--- src/rtl/crossbar_pkg.sv ---
// Shared crossbar types: channel selectors, port maps, controller FSM states.
// No logic state of its own; imported by the input- and output-side controllers.
package crossbar_pkg;

    localparam int NUM_PORTS = 4;

    typedef logic [1:0] sel_t;
    typedef sel_t [NUM_PORTS-1:0] map_t;

    localparam map_t XBAR_IDENTITY = {2'd3, 2'd2, 2'd1, 2'd0};

    typedef enum logic [1:0] {
        ST_ACTIVE  = 2'd0,
        ST_PENDING = 2'd1,
        ST_BLANK   = 2'd2
    } state_t;

    // A map is usable only if every port draws from a different channel.
    function automatic logic is_permutation(input map_t m);
        logic ok;
        ok = 1'b1;
        for (int i = 0; i < NUM_PORTS; i++) begin
            for (int j = i + 1; j < NUM_PORTS; j++) begin
                if (m[i] == m[j]) ok = 1'b0;
            end
        end
        return ok;
    endfunction

endpackage

--- src/rtl/crossbar_switch_out_ctl_if.sv ---
// Config handshake, frame sync, channel inputs and port outputs of the output crossbar.
// slave = controller side, master = driver/observer side.
interface crossbar_switch_out_ctl_if #(
    parameter int IO_WIDTH = 1
);
    logic                cfg_valid_in;
    logic                cfg_ready_out;
    logic [1:0]          cfg_sel_a_in;
    logic [1:0]          cfg_sel_b_in;
    logic [1:0]          cfg_sel_c_in;
    logic [1:0]          cfg_sel_d_in;
    logic                cfg_err_out;
    logic                frame_sync_in;
    logic [IO_WIDTH-1:0] chan_a_in;
    logic [IO_WIDTH-1:0] chan_b_in;
    logic [IO_WIDTH-1:0] chan_c_in;
    logic [IO_WIDTH-1:0] chan_d_in;
    logic [IO_WIDTH-1:0] port_a_out;
    logic [IO_WIDTH-1:0] port_b_out;
    logic [IO_WIDTH-1:0] port_c_out;
    logic [IO_WIDTH-1:0] port_d_out;
    logic                port_valid_out;

    modport slave (
        input  cfg_valid_in, cfg_sel_a_in, cfg_sel_b_in, cfg_sel_c_in, cfg_sel_d_in,
        input  frame_sync_in, chan_a_in, chan_b_in, chan_c_in, chan_d_in,
        output cfg_ready_out, cfg_err_out,
        output port_a_out, port_b_out, port_c_out, port_d_out, port_valid_out
    );

    modport master (
        output cfg_valid_in, cfg_sel_a_in, cfg_sel_b_in, cfg_sel_c_in, cfg_sel_d_in,
        output frame_sync_in, chan_a_in, chan_b_in, chan_c_in, chan_d_in,
        input  cfg_ready_out, cfg_err_out,
        input  port_a_out, port_b_out, port_c_out, port_d_out, port_valid_out
    );
endinterface

--- src/rtl/crossbar_out_mux.sv ---
// 4:1 channel selector for one output port.
// Latency: combinational. Backpressure: none.
module crossbar_out_mux
    import crossbar_pkg::*;
#(
    parameter int IO_WIDTH = 1
) (
    input  logic [IO_WIDTH-1:0] chan_a,
    input  logic [IO_WIDTH-1:0] chan_b,
    input  logic [IO_WIDTH-1:0] chan_c,
    input  logic [IO_WIDTH-1:0] chan_d,
    input  sel_t                sel,
    output logic [IO_WIDTH-1:0] y
);
    always_comb begin
        y = chan_a;
        case (sel)
            2'd0:    y = chan_a;
            2'd1:    y = chan_b;
            2'd2:    y = chan_c;
            default: y = chan_d;
        endcase
    end
endmodule

--- src/rtl/crossbar_switch_out_ctl.sv ---
// Routes four channel buffers onto four output ports; new maps switch in only at a frame boundary, then blank.
// Latency: 1 cycle chan->port. Backpressure: cfg_ready_out low from map acceptance until blanking ends.
module crossbar_switch_out_ctl
    import crossbar_pkg::*;
#(
    parameter int IO_WIDTH     = 1,
    parameter int BLANK_CYCLES = 2
) (
    input  logic                      clk_in,
    input  logic                      rst_in,
    crossbar_switch_out_ctl_if.slave  io
);
    localparam int CNT_W = (BLANK_CYCLES > 0) ? $clog2(BLANK_CYCLES + 1) : 1;

    state_t               state, state_nxt;
    map_t                 active_map, shadow_map, map_eff, cfg_map;
    logic [CNT_W-1:0]     blank_cnt;
    logic                 cfg_fire, cfg_ok, switch_now, blank_done;
    logic [IO_WIDTH-1:0]  mux_y [NUM_PORTS];

    assign cfg_map    = {io.cfg_sel_d_in, io.cfg_sel_c_in, io.cfg_sel_b_in, io.cfg_sel_a_in};
    assign cfg_fire   = io.cfg_valid_in && io.cfg_ready_out;
    assign cfg_ok     = is_permutation(cfg_map);
    assign switch_now = (state == ST_PENDING) && io.frame_sync_in;
    assign blank_done = (blank_cnt == CNT_W'(BLANK_CYCLES));
    // The frame-boundary cycle already samples under the new map so BLANK_CYCLES=0 has no gap.
    assign map_eff    = switch_now ? shadow_map : active_map;

    always_comb begin
        state_nxt = state;
        case (state)
            ST_ACTIVE:  if (cfg_fire && cfg_ok) state_nxt = ST_PENDING;
            ST_PENDING: if (io.frame_sync_in)
                            state_nxt = (BLANK_CYCLES == 0) ? ST_ACTIVE : ST_BLANK;
            ST_BLANK:   if (blank_done) state_nxt = ST_ACTIVE;
            default:    state_nxt = ST_ACTIVE;
        endcase
    end

    for (genvar p = 0; p < NUM_PORTS; p++) begin : g_mux
        crossbar_out_mux #(.IO_WIDTH(IO_WIDTH)) u_mux (
            .chan_a (io.chan_a_in),
            .chan_b (io.chan_b_in),
            .chan_c (io.chan_c_in),
            .chan_d (io.chan_d_in),
            .sel    (map_eff[p]),
            .y      (mux_y[p])
        );
    end

    always_ff @(posedge clk_in) begin
        if (rst_in) begin
            state             <= ST_ACTIVE;
            active_map        <= XBAR_IDENTITY;
            shadow_map        <= XBAR_IDENTITY;
            blank_cnt         <= '0;
            io.cfg_ready_out  <= 1'b0;
            io.cfg_err_out    <= 1'b0;
            io.port_valid_out <= 1'b0;
            io.port_a_out     <= '0;
            io.port_b_out     <= '0;
            io.port_c_out     <= '0;
            io.port_d_out     <= '0;
        end else begin
            state <= state_nxt;
            if (cfg_fire && cfg_ok) shadow_map <= cfg_map;
            if (switch_now)         active_map <= shadow_map;
            if (state_nxt == ST_BLANK)
                blank_cnt <= (state == ST_BLANK) ? blank_cnt + CNT_W'(1) : CNT_W'(1);
            else
                blank_cnt <= '0;
            io.cfg_ready_out  <= (state_nxt == ST_ACTIVE);
            io.cfg_err_out    <= cfg_fire && !cfg_ok;
            io.port_valid_out <= (state_nxt != ST_BLANK);
            if (state_nxt == ST_BLANK) begin
                io.port_a_out <= '0;
                io.port_b_out <= '0;
                io.port_c_out <= '0;
                io.port_d_out <= '0;
            end else begin
                io.port_a_out <= mux_y[0];
                io.port_b_out <= mux_y[1];
                io.port_c_out <= mux_y[2];
                io.port_d_out <= mux_y[3];
            end
        end
    end
endmodule
--- src/flat_wrapper.sv ---
// flat-port wrapper written by rule: the top's interface ports become plain ports
module crossbar_switch_out_ctl_flat import crossbar_pkg::*;
#(
    parameter int IO_WIDTH     = 1,
    parameter int BLANK_CYCLES = 2
)
  (clk_in, rst_in, io_cfg_valid_in, io_cfg_sel_a_in, io_cfg_sel_b_in, io_cfg_sel_c_in, io_cfg_sel_d_in, io_frame_sync_in, io_chan_a_in, io_chan_b_in, io_chan_c_in, io_chan_d_in, io_cfg_ready_out, io_cfg_err_out, io_port_a_out, io_port_b_out, io_port_c_out, io_port_d_out, io_port_valid_out);
  crossbar_switch_out_ctl_if #(.IO_WIDTH(IO_WIDTH)) io_i ();
  input  logic clk_in;
  input  logic rst_in;
  input wire logic [$bits(io_i.cfg_valid_in)-1:0] io_cfg_valid_in;
  input wire logic [$bits(io_i.cfg_sel_a_in)-1:0] io_cfg_sel_a_in;
  input wire logic [$bits(io_i.cfg_sel_b_in)-1:0] io_cfg_sel_b_in;
  input wire logic [$bits(io_i.cfg_sel_c_in)-1:0] io_cfg_sel_c_in;
  input wire logic [$bits(io_i.cfg_sel_d_in)-1:0] io_cfg_sel_d_in;
  input wire logic [$bits(io_i.frame_sync_in)-1:0] io_frame_sync_in;
  input wire logic [$bits(io_i.chan_a_in)-1:0] io_chan_a_in;
  input wire logic [$bits(io_i.chan_b_in)-1:0] io_chan_b_in;
  input wire logic [$bits(io_i.chan_c_in)-1:0] io_chan_c_in;
  input wire logic [$bits(io_i.chan_d_in)-1:0] io_chan_d_in;
  output wire logic [$bits(io_i.cfg_ready_out)-1:0] io_cfg_ready_out;
  output wire logic [$bits(io_i.cfg_err_out)-1:0] io_cfg_err_out;
  output wire logic [$bits(io_i.port_a_out)-1:0] io_port_a_out;
  output wire logic [$bits(io_i.port_b_out)-1:0] io_port_b_out;
  output wire logic [$bits(io_i.port_c_out)-1:0] io_port_c_out;
  output wire logic [$bits(io_i.port_d_out)-1:0] io_port_d_out;
  output wire logic [$bits(io_i.port_valid_out)-1:0] io_port_valid_out;
  assign io_i.cfg_valid_in = io_cfg_valid_in;
  assign io_i.cfg_sel_a_in = io_cfg_sel_a_in;
  assign io_i.cfg_sel_b_in = io_cfg_sel_b_in;
  assign io_i.cfg_sel_c_in = io_cfg_sel_c_in;
  assign io_i.cfg_sel_d_in = io_cfg_sel_d_in;
  assign io_i.frame_sync_in = io_frame_sync_in;
  assign io_i.chan_a_in = io_chan_a_in;
  assign io_i.chan_b_in = io_chan_b_in;
  assign io_i.chan_c_in = io_chan_c_in;
  assign io_i.chan_d_in = io_chan_d_in;
  assign io_cfg_ready_out = io_i.cfg_ready_out;
  assign io_cfg_err_out = io_i.cfg_err_out;
  assign io_port_a_out = io_i.port_a_out;
  assign io_port_b_out = io_i.port_b_out;
  assign io_port_c_out = io_i.port_c_out;
  assign io_port_d_out = io_i.port_d_out;
  assign io_port_valid_out = io_i.port_valid_out;
  crossbar_switch_out_ctl #(.IO_WIDTH(IO_WIDTH), .BLANK_CYCLES(BLANK_CYCLES)) u_core (.clk_in(clk_in), .rst_in(rst_in), .io(io_i));
endmodule
--- config.mk ---
export PLATFORM = ihp-sg13g2
export DESIGN_NAME = crossbar_switch_out_ctl_flat
export DESIGN_NICKNAME = d
export VERILOG_FILES = /design/src/rtl/crossbar_pkg.sv /design/src/rtl/crossbar_switch_out_ctl_if.sv /design/src/rtl/crossbar_out_mux.sv /design/src/rtl/crossbar_switch_out_ctl.sv /design/src/flat_wrapper.sv
export SDC_FILE = /design/constraint.sdc
export NUM_CORES = 1
export LEC_CHECK = 0
export ABC_AREA = 0
export BUFFER_PORTS_ARGS = -buffer_cell sg13g2_buf_2
export CAP_MARGIN = 10
export CORE_MARGIN = 24
export CORE_UTILIZATION = 35
export CTS_CLUSTER_DIAMETER = 40
export DETAILED_ROUTE_END_ITERATION = 8
export PLACE_DENSITY = 0.57
export SLEW_MARGIN = 20
export SYNTH_ARGS = -nofsm -noshare
export SYNTH_HDL_FRONTEND = slang
export SYNTH_SLANG_ARGS = --single-unit
--- constraint.sdc ---
create_clock -name clk_in -period 1.7 [get_ports clk_in]
set_clock_uncertainty 0.05 [all_clocks]
set_input_delay 0.17 -clock clk_in [delete_from_list [all_inputs] [get_ports clk_in]]
set_output_delay 0.17 -clock clk_in [all_outputs]
set_load 0.05 [all_outputs]
==> results of run 1 <==
placed cells by master (no fill, tap or decap), drive strengths merged:
cell / netlist / routed
a221oi: 1 / 1
nand2b: 5 / 5
nand2: 2 / 2
buf: 5 / 32
or2: 8 / 8
nand3: 1 / 1
dfrbpq: 27 / 27
mux4: 4 / 4
and2: 10 / 10
and3: 2 / 2
inv: 3 / 4
a21o: 1 / 1
nor2b: 10 / 10
a22oi: 4 / 4
tiehi: 1 / 27
and4: 1 / 1
nor3: 2 / 2
mux2: 16 / 16
xnor2: 12 / 12
nor2: 2 / 2
nand3b: 1 / 1
Yosys cell counts (3+ instances only):
cell      instances  share of area, %
dfrbpq_1         27                53
nand2b_1          5               1.8
mux4_1            4               6.1
inv_1             3              0.65
mux2_2            8               6.4
xnor2_1          12               6.9
buf_1             3              0.87
mux2_1            8               5.8
and2_1           10               3.6
or2_1             8               2.9
nor2b_1          10               3.6
a22oi_1           4               1.7
flip-flops by register name (all words and copies together), names as in the netlist:
signal                    count
u_core.io.port_d_out          1
u_core.io.port_c_out          1
u_core.io.port_valid_out      1
u_core.io.port_b_out          1
u_core.io.cfg_ready_out       1
u_core.blank_cnt              2
u_core.io.port_a_out          1
u_core.io.cfg_err_out         1
u_core.active_map             8
u_core.shadow_map             8
u_core.state                  2
power groups by stage:
stage               combinational [W]  sequential (W)  clock [W]
global placement             0.000112        0.000865          0
finish                       0.000115        0.000854   0.000238
detailed placement           0.000115        0.000865          0
floorplan                   0.0000592        0.000882          0
global route                 0.000126        0.000854   0.000276
CTS                          0.000115        0.000854   0.000251
stage by stage:
stage / std cells / hold WS (ps) / utilization (%)
CTS: 172 / 72.6 / 44.1
global route: 172 / 76.1 / 44.1
global placement: 166 / 199 / 43.0
floorplan: 144 / 186 / -
detailed placement: 166 / 201 / 43.0
finish: 172 / 81.8 / 44.1
worst max-delay path by stage:
| stage | start | end | slack, ps | cells past startpoint |
|---|---|---|---|---|
| 2_1_floorplan | u_core.io.cfg_ready_out$_SDFF_PP0_ | u_core.shadow_map[0]$_SDFFE_PP0P_ | 650 | 4 |
| 3_3_place_gp | io_cfg_sel_c_in[0] | u_core.shadow_map[4]$_SDFFE_PP0P_ | 450 | 6 |
| 3_5_place_dp | io_cfg_sel_b_in[1] | u_core.shadow_map[2]$_SDFFE_PP1P_ | 390 | 6 |
| 4_1_cts | u_core.state[1]$_SDFF_PP0_ | u_core.io.port_b_out$_SDFF_PP0_ | 470 | 5 |
| 5_1_grt | u_core.state[1]$_SDFF_PP0_ | u_core.io.port_c_out$_SDFF_PP0_ | 410 | 5 |
| 6_report | u_core.state[1]$_SDFF_PP0_ | u_core.io.port_b_out$_SDFF_PP0_ | 470 | 5 |
layer usage:
| layer | vias up | global-route usage (%) | routed length, µm |
|---|---|---|---|
| Metal5 | - | 0 | 2 |
| Metal4 | 2 | 0 | 2 |
| Metal3 | 2 | 5.88 | 1900 |
| Metal2 | 363 | 7.42 | 2040 |
| Metal1 | 509 | - | - |
cell families after synthesis:
kind of cell,count (synthesis),synth area share [%]
buffers and inverters,8,2.68
muxes,20,18.2
xor gates and xnor gates,12,6.95
and+or+nand+nor,44,16.3
AOI/OAI and AO/OA,6,2.82
DFF,27,52.8
other,1,0.289
final cells by class:
class                           instances  area (µm²)
Fill cell                             410        3750
Inverter                                3        16.3
Sequential cell                        27        1320
Clock inverter                          1        5.44
Multi-Input combinational cell         82        1110
Tie cell                               27         196
Timing Repair Buffer                   27         236
Clock buffer                            5        72.6
worst max-delay path: cells and delay by family (launching register included):
kind	cells	cell delay (ps)
buffers and inverters	1	220
flip-flops	1	220
multiplexers	2	460
AND/OR/NAND/NOR	2	170
==> impl_metrics.yaml, run 1 <==
floorplanning:
  die-area_um2: 17600
  core_area_um2: 6710
  ios: 23
  tapcell.inserted: 0
  start_util_pct: 37.4
  dieWidth_um: 133
  die_height_um: 133
  rows: 21
clocking:
  cts_root_buf: "buf_4"
  cts_sinks: 27
  ctsResizeCount: 0
  clockBufferDepth: 2
  cts_tree: "done"
  hold_buffers: 0
  cts_buffers: 5
  clk_latency_ps: 200
  cts_setup_buffers: 0
  path_clk_slew_ps: 50
  htreeDepth: 2
drt:
  route.detailed.drc: 0
  dr.pass1.iters: 4
  routed_wirelength_um: 3940
  vias: 876
  wire_per_inst_um: 22.9
  drt_first_iter_violations: 24
  vias_per_cell: 5.09
  ant_nets: 0
place:
  port-buffer-count: 22
  place_worst_setup_slack_ps: 388
  place_congestion: 0.537
  dpl_cell_area_um2: 2880
  hpwlAfterDp_um: 3240
layout:
  layout-drive-gt1-share_pct: 20.3
  final_area_um2: 2960
  nNetsFinal: 189
  insertedDiodeCount: 0
  syn_to_final_growth_pct: 18.0
global_routing:
  track_usage_pct: 3.29
  grt_antenna_before_repair: 0
  grt_pass1_wl_um: 6340
  grt_max_degree: 9
  grt_pass1_vias: 1046
  grt_overflow: 0
worst_setup_path:
  crit_slowest_cell: "mux2_2"
  crit_type: "reg -> reg"
  crit_path_start_kind: "flop"
  crit_path_max_incr_delay_ps: 250
  r2r_start: "u_core.state[1]$_SDFF_PP0_"
  critPathArrivalTime_ps: 1260
  r2r_end: "u_core.io.port_b_out$_SDFF_PP0_"
  r2r_cells: 5
  crit_required_ps: 1730
  crit_path_end_kind: "flop"
  rrSetupSlack_ps: 470
  crit_chain: "nand3b_1 > buf_1 > mux2_2 > mux4_1 > and2_1"
  crit_fanout: 8
timing:
  finalCriticalPeriod_ps: 1230
  hold_viol_final: 0
  drv_fanout: 0
  fmax_ghz: 0.811
  max_slew_margin_pct: 90.7
  fin_crit_sh_pct: 72.5
  setup_violations: 0
  slew_violations: 0
  tns_ps: 0
  rsz0062_at_grt: "no"
  setup_slack_ps: 467
  worst_pin_slew_ps: 234
logic_synthesis:
  seq_area_frac_synth_pct: 52.8
  ys_ff_latch: 27
  avgSynthCellArea_um2: 21.3
  ys.flop_type: "dfrbpq_1"
  yosysWarnings: 1
  syn_area_um2: 2510
  synth_cells: 118
  synth_cell_types: 23
min_path:
  min_to: "u_core.blank_cnt[1]$_SDFF_PP0_"
  hold_path_depth: 2
  hp-class: "in -> reg"
  hp-start: "rst_in"
power_and_ir_drop:
  intPower_w: 0.00101
  p_sw_w: 0.000198
  switching_share_pct: 16.4
  powerDensity_nw_per_um2: 408
  clockPowerShare_pct: 19.8
  p_total_w: 0.00121
  seq_power_share_pct: 70.7
  pwr-share-comb_pct: 9.5
  peakVddDrop_mv: 1.91
  leakagePower_nw: 246
run_status:
  status: "finished clean"
job:
  max_cap_violations: 0
Power figures use the tool's default switching activity.
==> run 2, diff against run 1 <==
clock period = 1.2 ns   (was 1.7 ns; I/O delays follow)
==> impl_metrics.yaml, run 2 (synthesized netlist as in run 1, its figures left out) <==
run_status:
  status: "finished clean"
global_routing:
  metal4_usage_pct: 0
  grt_max_degree: 9
  metal2_usage_pct: 7.08
  grt_overflow: 0
  grt_antenna_before_repair: 0
  grt_pass1_wl_um: 6130
  grt.busiest_layer: "Metal2"
  grt_pass1_vias: 1006
  use_metal3_pct: 5.76
  track_usage_pct: 3.18
clocking:
  cts_tree: "done"
  cts_sinks: 27
  htreeDepth: 2
  clk_latency_ps: 190
  hold_buffers: 0
  cts_setup_buffers: 0
  ctsResizeCount: 0
  clockBufferDepth: 2
  cts_buffers: 5
  path_clk_slew_ps: 50
  cts_root_buf: "buf_4"
power_and_ir_drop:
  switching_share_pct: 16.1
  clockPowerShare_pct: 19.5
  intPower_w: 0.00143
  leakagePower_nw: 247
  pwr-share-comb_pct: 9.5
  peakVddDrop_mv: 7.30
  p_sw_w: 0.000275
  powerDensity_nw_per_um2: 575
  p_total_w: 0.00171
  seq_power_share_pct: 71.0
floorplanning:
  start_util_pct: 37.4
  ios: 23
  die-area_um2: 17600
  tapcell.inserted: 0
  core_area_um2: 6710
  die_height_um: 133
  rows: 21
  dieWidth_um: 133
worst_setup_path:
  r2r_start: "u_core.state[1]$_SDFF_PP0_"
  r2r_end: "u_core.io.port_b_out$_SDFF_PP0_"
  rrSetupSlack_ps: 80
  critPathArrivalTime_ps: 1150
  crit_type: "reg -> reg"
  crit_required_ps: 1230
  crit_path_end_kind: "flop"
  crit_path_start_kind: "flop"
  crit_fanout: 8
  r2r_cells: 5
layout:
  fillers: 404
  multi_input_area_um2: 1110
  insertedDiodeCount: 0
  layout-drive-gt1-share_pct: 20.8
  nNetsFinal: 190
  syn_to_final_growth_pct: 18.4
  seq_area_um2: 1320
  mostFrequentLayoutCells: "dfrbpq_1, tiehi, buf_2"
  reg_top3: "u_core.active_map (8), u_core.shadow_map (8)"
timing:
  worst_pin_slew_ps: 153
  slew_violations: 0
  fin_crit_sh_pct: 93.6
  finalCriticalPeriod_ps: 1120
  max_slew_margin_pct: 93.9
  hold_viol_final: 0
  setup_violations: 0
  drv_fanout: 0
  rsz0062_at_grt: "no"
  fmax_ghz: 0.891
  tns_ps: 0
drt:
  wirelength_metal2_um: 1940
  vias: 890
  routed_wirelength_um: 3850
  wire_per_inst_um: 22.3
  vias_per_cell: 5.14
  route.detailed.drc: 0
  dr.pass1.iters: 4
  ant_nets: 0
  route.metal3.wl_um: 1910
  drt_first_iter_violations: 41
  wl_metal4_um: 4
min_path:
  min_to: "u_core.blank_cnt[1]$_SDFF_PP0_"
  hp-start: "rst_in"
  hp-class: "in -> reg"
  hold_path_depth: 2
place:
  hpwlAfterDp_um: 3230
  port-buffer-count: 22
  place_congestion: 0.526
job:
  max_cap_violations: 0
## run 2: changes by cell type in the layout (fill, tap and decap cells not counted), sizes merged
cell | before | now
buf | 32 | 33
## run 2: worst max-delay path by stage
stage / start / to / slack (ps) / cells past startpoint
floorplan: u_core.io.cfg_ready_out$_SDFF_PP0_ / u_core.shadow_map[0]$_SDFFE_PP0P_ / 150 / 4
global placement: io_cfg_sel_b_in[0] / u_core.shadow_map[3]$_SDFFE_PP0P_ / 70 / 6
detailed placement: io_cfg_sel_a_in[0] / u_core.shadow_map[1]$_SDFFE_PP0P_ / 40 / 6
CTS: u_core.state[1]$_SDFF_PP0_ / u_core.io.port_b_out$_SDFF_PP0_ / 80 / 5
global route: u_core.state[1]$_SDFF_PP0_ / u_core.io.port_b_out$_SDFF_PP0_ / 5 / 5
finish: u_core.state[1]$_SDFF_PP0_ / u_core.io.port_b_out$_SDFF_PP0_ / 80 / 5
## run 2: metal layers
layer   up-vias  part of all wire, %
Metal1      508                    -
Metal5        -                    0
Metal2      380                   50
Metal3        2                   50
Metal4        0                 0.10
## run 2: power groups by stage
stage | clock [W] | combinational (W) | sequential [W]
2_1_floorplan | 0 | 0.0000839 | 0.00125
5_1_grt | 0.000380 | 0.000179 | 0.00121
4_1_cts | 0.000347 | 0.000163 | 0.00121
3_5_place_dp | 0 | 0.000163 | 0.00123
3_3_place_gp | 0 | 0.000160 | 0.00123
6_report | 0.000333 | 0.000163 | 0.00121
## run 2: through the flow
| stage | setup slack, ps | hold WS, ps | utilization (%) | area, µm² | instances |
|---|---|---|---|---|---|
| 2_1_floorplan | 152 | 186 | - | 2700 | 144 |
| 3_3_place_gp | 71.2 | 199 | 43.1 | 2890 | 167 |
| 3_5_place_dp | 37.5 | 213 | 43.1 | 2890 | 167 |
| 4_1_cts | 77.6 | 35.7 | 44.3 | 2970 | 173 |
| 5_1_grt | 5.25 | 42.2 | 44.3 | 2970 | 173 |
| 6_report | 77.2 | 42.5 | 44.3 | 2970 | 173 |
## run 2: area by class of cell
| type | count | share of cell area (%) |
|---|---|---|
| Sequential cell | 27 | 44.6 |
| Multi-Input combinational cell | 82 | 37.4 |
| Timing Repair Buffer | 28 | 8.25 |
| Tie cell | 27 | 6.60 |
| Clock buffer | 5 | 2.44 |
| Inverter | 3 | 0.550 |
| Clock inverter | 1 | 0.183 |
## run 2: critical path: stages (launching register included)
cell      delay (ps)
dfrbpq_1         220
nand3b_1          90
buf_2            150
mux2_2           220
mux4_1           200
and2_1            80
==> run 3, diff against run 2 <==
--- a/config.mk
+++ b/config.mk
@@ -18,2 +18,3 @@
 export SYNTH_HDL_FRONTEND = slang
+export SYNTH_HIERARCHICAL = 1
 export SYNTH_SLANG_ARGS = --single-unit
--- a/constraint.sdc
+++ b/constraint.sdc
@@ -4,2 +4,2 @@
 set_output_delay 0.12 -clock clk_in [all_outputs]
-set_load 0.05 [all_outputs]
+set_load 0.1 [all_outputs]
==> impl_metrics.yaml, run 3 <==
global_routing:
  grt_antenna_before_repair: 0
  grt_max_degree: 9
  track_usage_pct: 3.12
  grt_pass1_wl_um: 6060
  grt_pass1_vias: 992
  grt_overflow: 0
drt:
  ant_nets: 0
  dr.pass1.iters: 4
  routed_wirelength_um: 3850
  wire_per_inst_um: 21.9
  route.detailed.drc: 0
  drt_first_iter_violations: 31
  vias: 905
  vias_per_cell: 5.14
timing:
  fmax_ghz: 0.953
  hold_viol_final: 0
  finalCriticalPeriod_ps: 1050
  fin_crit_sh_pct: 87.5
  setup_violations: 0
  slew_violations: 0
  max_slew_margin_pct: 91.3
  drv_fanout: 0
  rsz0062_at_grt: "no"
  worst_pin_slew_ps: 218
  tns_ps: 0
min_path:
  min_to: "u_core/active_map[3]$_SDFF_PP0_"
  hold_path_depth: 2
  hp-start: "rst_in"
  hp-class: "in -> reg"
worst_setup_path:
  rrSetupSlack_ps: 150
  r2r_start: "u_core/state[1]$_SDFF_PP0_"
  crit_fanout: 6
  crit_required_ps: 1230
  r2r_end: "u_core/io.port_c_out$_SDFF_PP0_"
  crit_path_end_kind: "flop"
  crit_type: "reg -> reg"
  r2r_cells: 6
  crit_path_start_kind: "flop"
  critPathArrivalTime_ps: 1080
  critPathLaunch: "u_core/state[1]$_SDFF_PP0_"
power_and_ir_drop:
  peakVddDrop_mv: 4.21
  powerDensity_nw_per_um2: 580
  leakagePower_nw: 246
logic_synthesis:
  synth_top_area_share_pct: 52.8
  yosysWarnings: 8
  yosys.area.top_type: "dfrbpq_1"
  synth_cells: 118
  syn_area_um2: 2500
  synth_cell_types: 24
  synth_area_leaders: "dfrbpq_1, mux2_1, xnor2_1, mux4_1, nor2b_1"
  synth_common_cells: "dfrbpq_1, mux2_1, nor2b_1"
  avgSynthCellArea_um2: 21.2
  yosysMostFrequentCell: "dfrbpq_1"
  seq_area_frac_synth_pct: 52.8
  ys.flop_type: "dfrbpq_1"
  ys_ff_latch: 27
layout:
  mostFrequentLayoutCells: "dfrbpq_1, tiehi, buf_2"
  multi_input_area_um2: 1100
  post-route-util_pct: 44.8
  seq_area_um2: 1320
  reg_top3: "u_core/active_map (8), u_core/shadow_map (8)"
  layout-drive-gt1-share_pct: 17.0
  syn_to_final_growth_pct: 19.9
  final_area_um2: 3000
  nNetsFinal: 193
  fillers: 406
  insertedDiodeCount: 0
floorplanning:
  die_height_um: 133
  core_area_um2: 6710
  tapcell.inserted: 0
  die-area_um2: 17600
  rows: 21
  dieWidth_um: 133
  start_util_pct: 37.3
  ios: 23
clocking:
  cts_tree: "done"
  hold_buffers: 0
  htreeDepth: 2
  path_clk_slew_ps: 50
  cts_sinks: 27
  clockBufferDepth: 2
  clk_latency_ps: 200
  cts_buffers: 5
  cts_root_buf: "buf_4"
place:
  port-buffer-count: 22
  hpwlAfterDp_um: 3240
  place_congestion: 0.539
  dpl_cell_area_um2: 2910
run_status:
  status: "finished clean"
job:
  max_cap_violations: 0
## run 3: cell count changes after synthesis, moves of 2 or more
cell,change
mux2_1,+8
mux2_2,-8
nor2b_1,+3
and2_1,-2
nand2_1,-2
## run 3: where the power goes
part / switching [W] / internal (W)
sequential: 0.00000532 / 0.00120
clock: 0.000180 / 0.000157
combinational: 0.000120 / 0.0000741
## run 3: worst max-delay path: stages (launching register included)
cell      delay (ps)
dfrbpq_1         190
nand3b_1          70
buf_4            110
buf_2            110
mux2_1           190
mux4_1           130
and2_1            80
## run 3: kinds of logic (layout without fill, tap and decap cells)
family / Yosys count / after routing / share of synthesized area (%)
and+or+nand+nor: 44 / 44 / 16.5
muxes: 20 / 20 / 17.7
xor gates and xnor gates: 12 / 12 / 6.96
buffers and inverters: 8 / 40 / 2.97
DFF: 27 / 27 / 52.8
AOI/OAI and AO/OA: 6 / 6 / 2.75
other: 1 / 27 / 0.290
## run 3: layout make-up
type,count,area share [%]
sequential,27,44.1
multi-input combinational,82,36.6
tie,27,6.53
timing repair buffer,30,9.43
inverter,4,0.726
clock buffer,5,2.42
clock inverter,1,0.181
## run 3: layer usage
layer   track usage, %  vias up  routed length [µm]
Metal1               -      517                   -
Metal3            5.52        7                1870
Metal4               0        0                  26
Metal5               0        -                   0
Metal2            7.10      381                1960
## run 3: worst max path at each step
| stage | endpoint | slack (ps) | cells after the start |
|---|---|---|---|
| final | u_core/io.port_c_out$_SDFF_PP0_ | 150 | 6 |
| after detailed placement | u_core/shadow_map[1]$_SDFFE_PP0P_ | 50 | 6 |
| after global placement | u_core/io.port_b_out$_SDFF_PP0_ | 60 | 6 |
| after floorplan | u_core/shadow_map[0]$_SDFFE_PP0P_ | 0.2 | 4 |
| after global routing | u_core/io.port_c_out$_SDFF_PP0_ | 80 | 6 |
| after CTS | u_core/io.port_c_out$_SDFF_PP0_ | 40 | 6 |
## run 3: metrics by stage
| stage | power, W | hold slack [ps] | worst slack (ps) | std cells |
|---|---|---|---|---|
| 5_1_grt | 0.00179 | 50.9 | 78.9 | 176 |
| 3_5_place_dp | 0.00142 | 207 | 54.6 | 170 |
| 4_1_cts | 0.00175 | 51.8 | 35.2 | 176 |
| 6_report | 0.00174 | 55.1 | 151 | 176 |
| 2_1_floorplan | 0.00136 | 187 | 0.211 | 144 |
| 3_3_place_gp | 0.00141 | 201 | 58.1 | 170 |
## run 3: repair_timing
item                                    4_1_cts  5_1_grt
setup buffers                                 0        1
resized for setup                             0        1
endpoints found under the setup margin        0        4
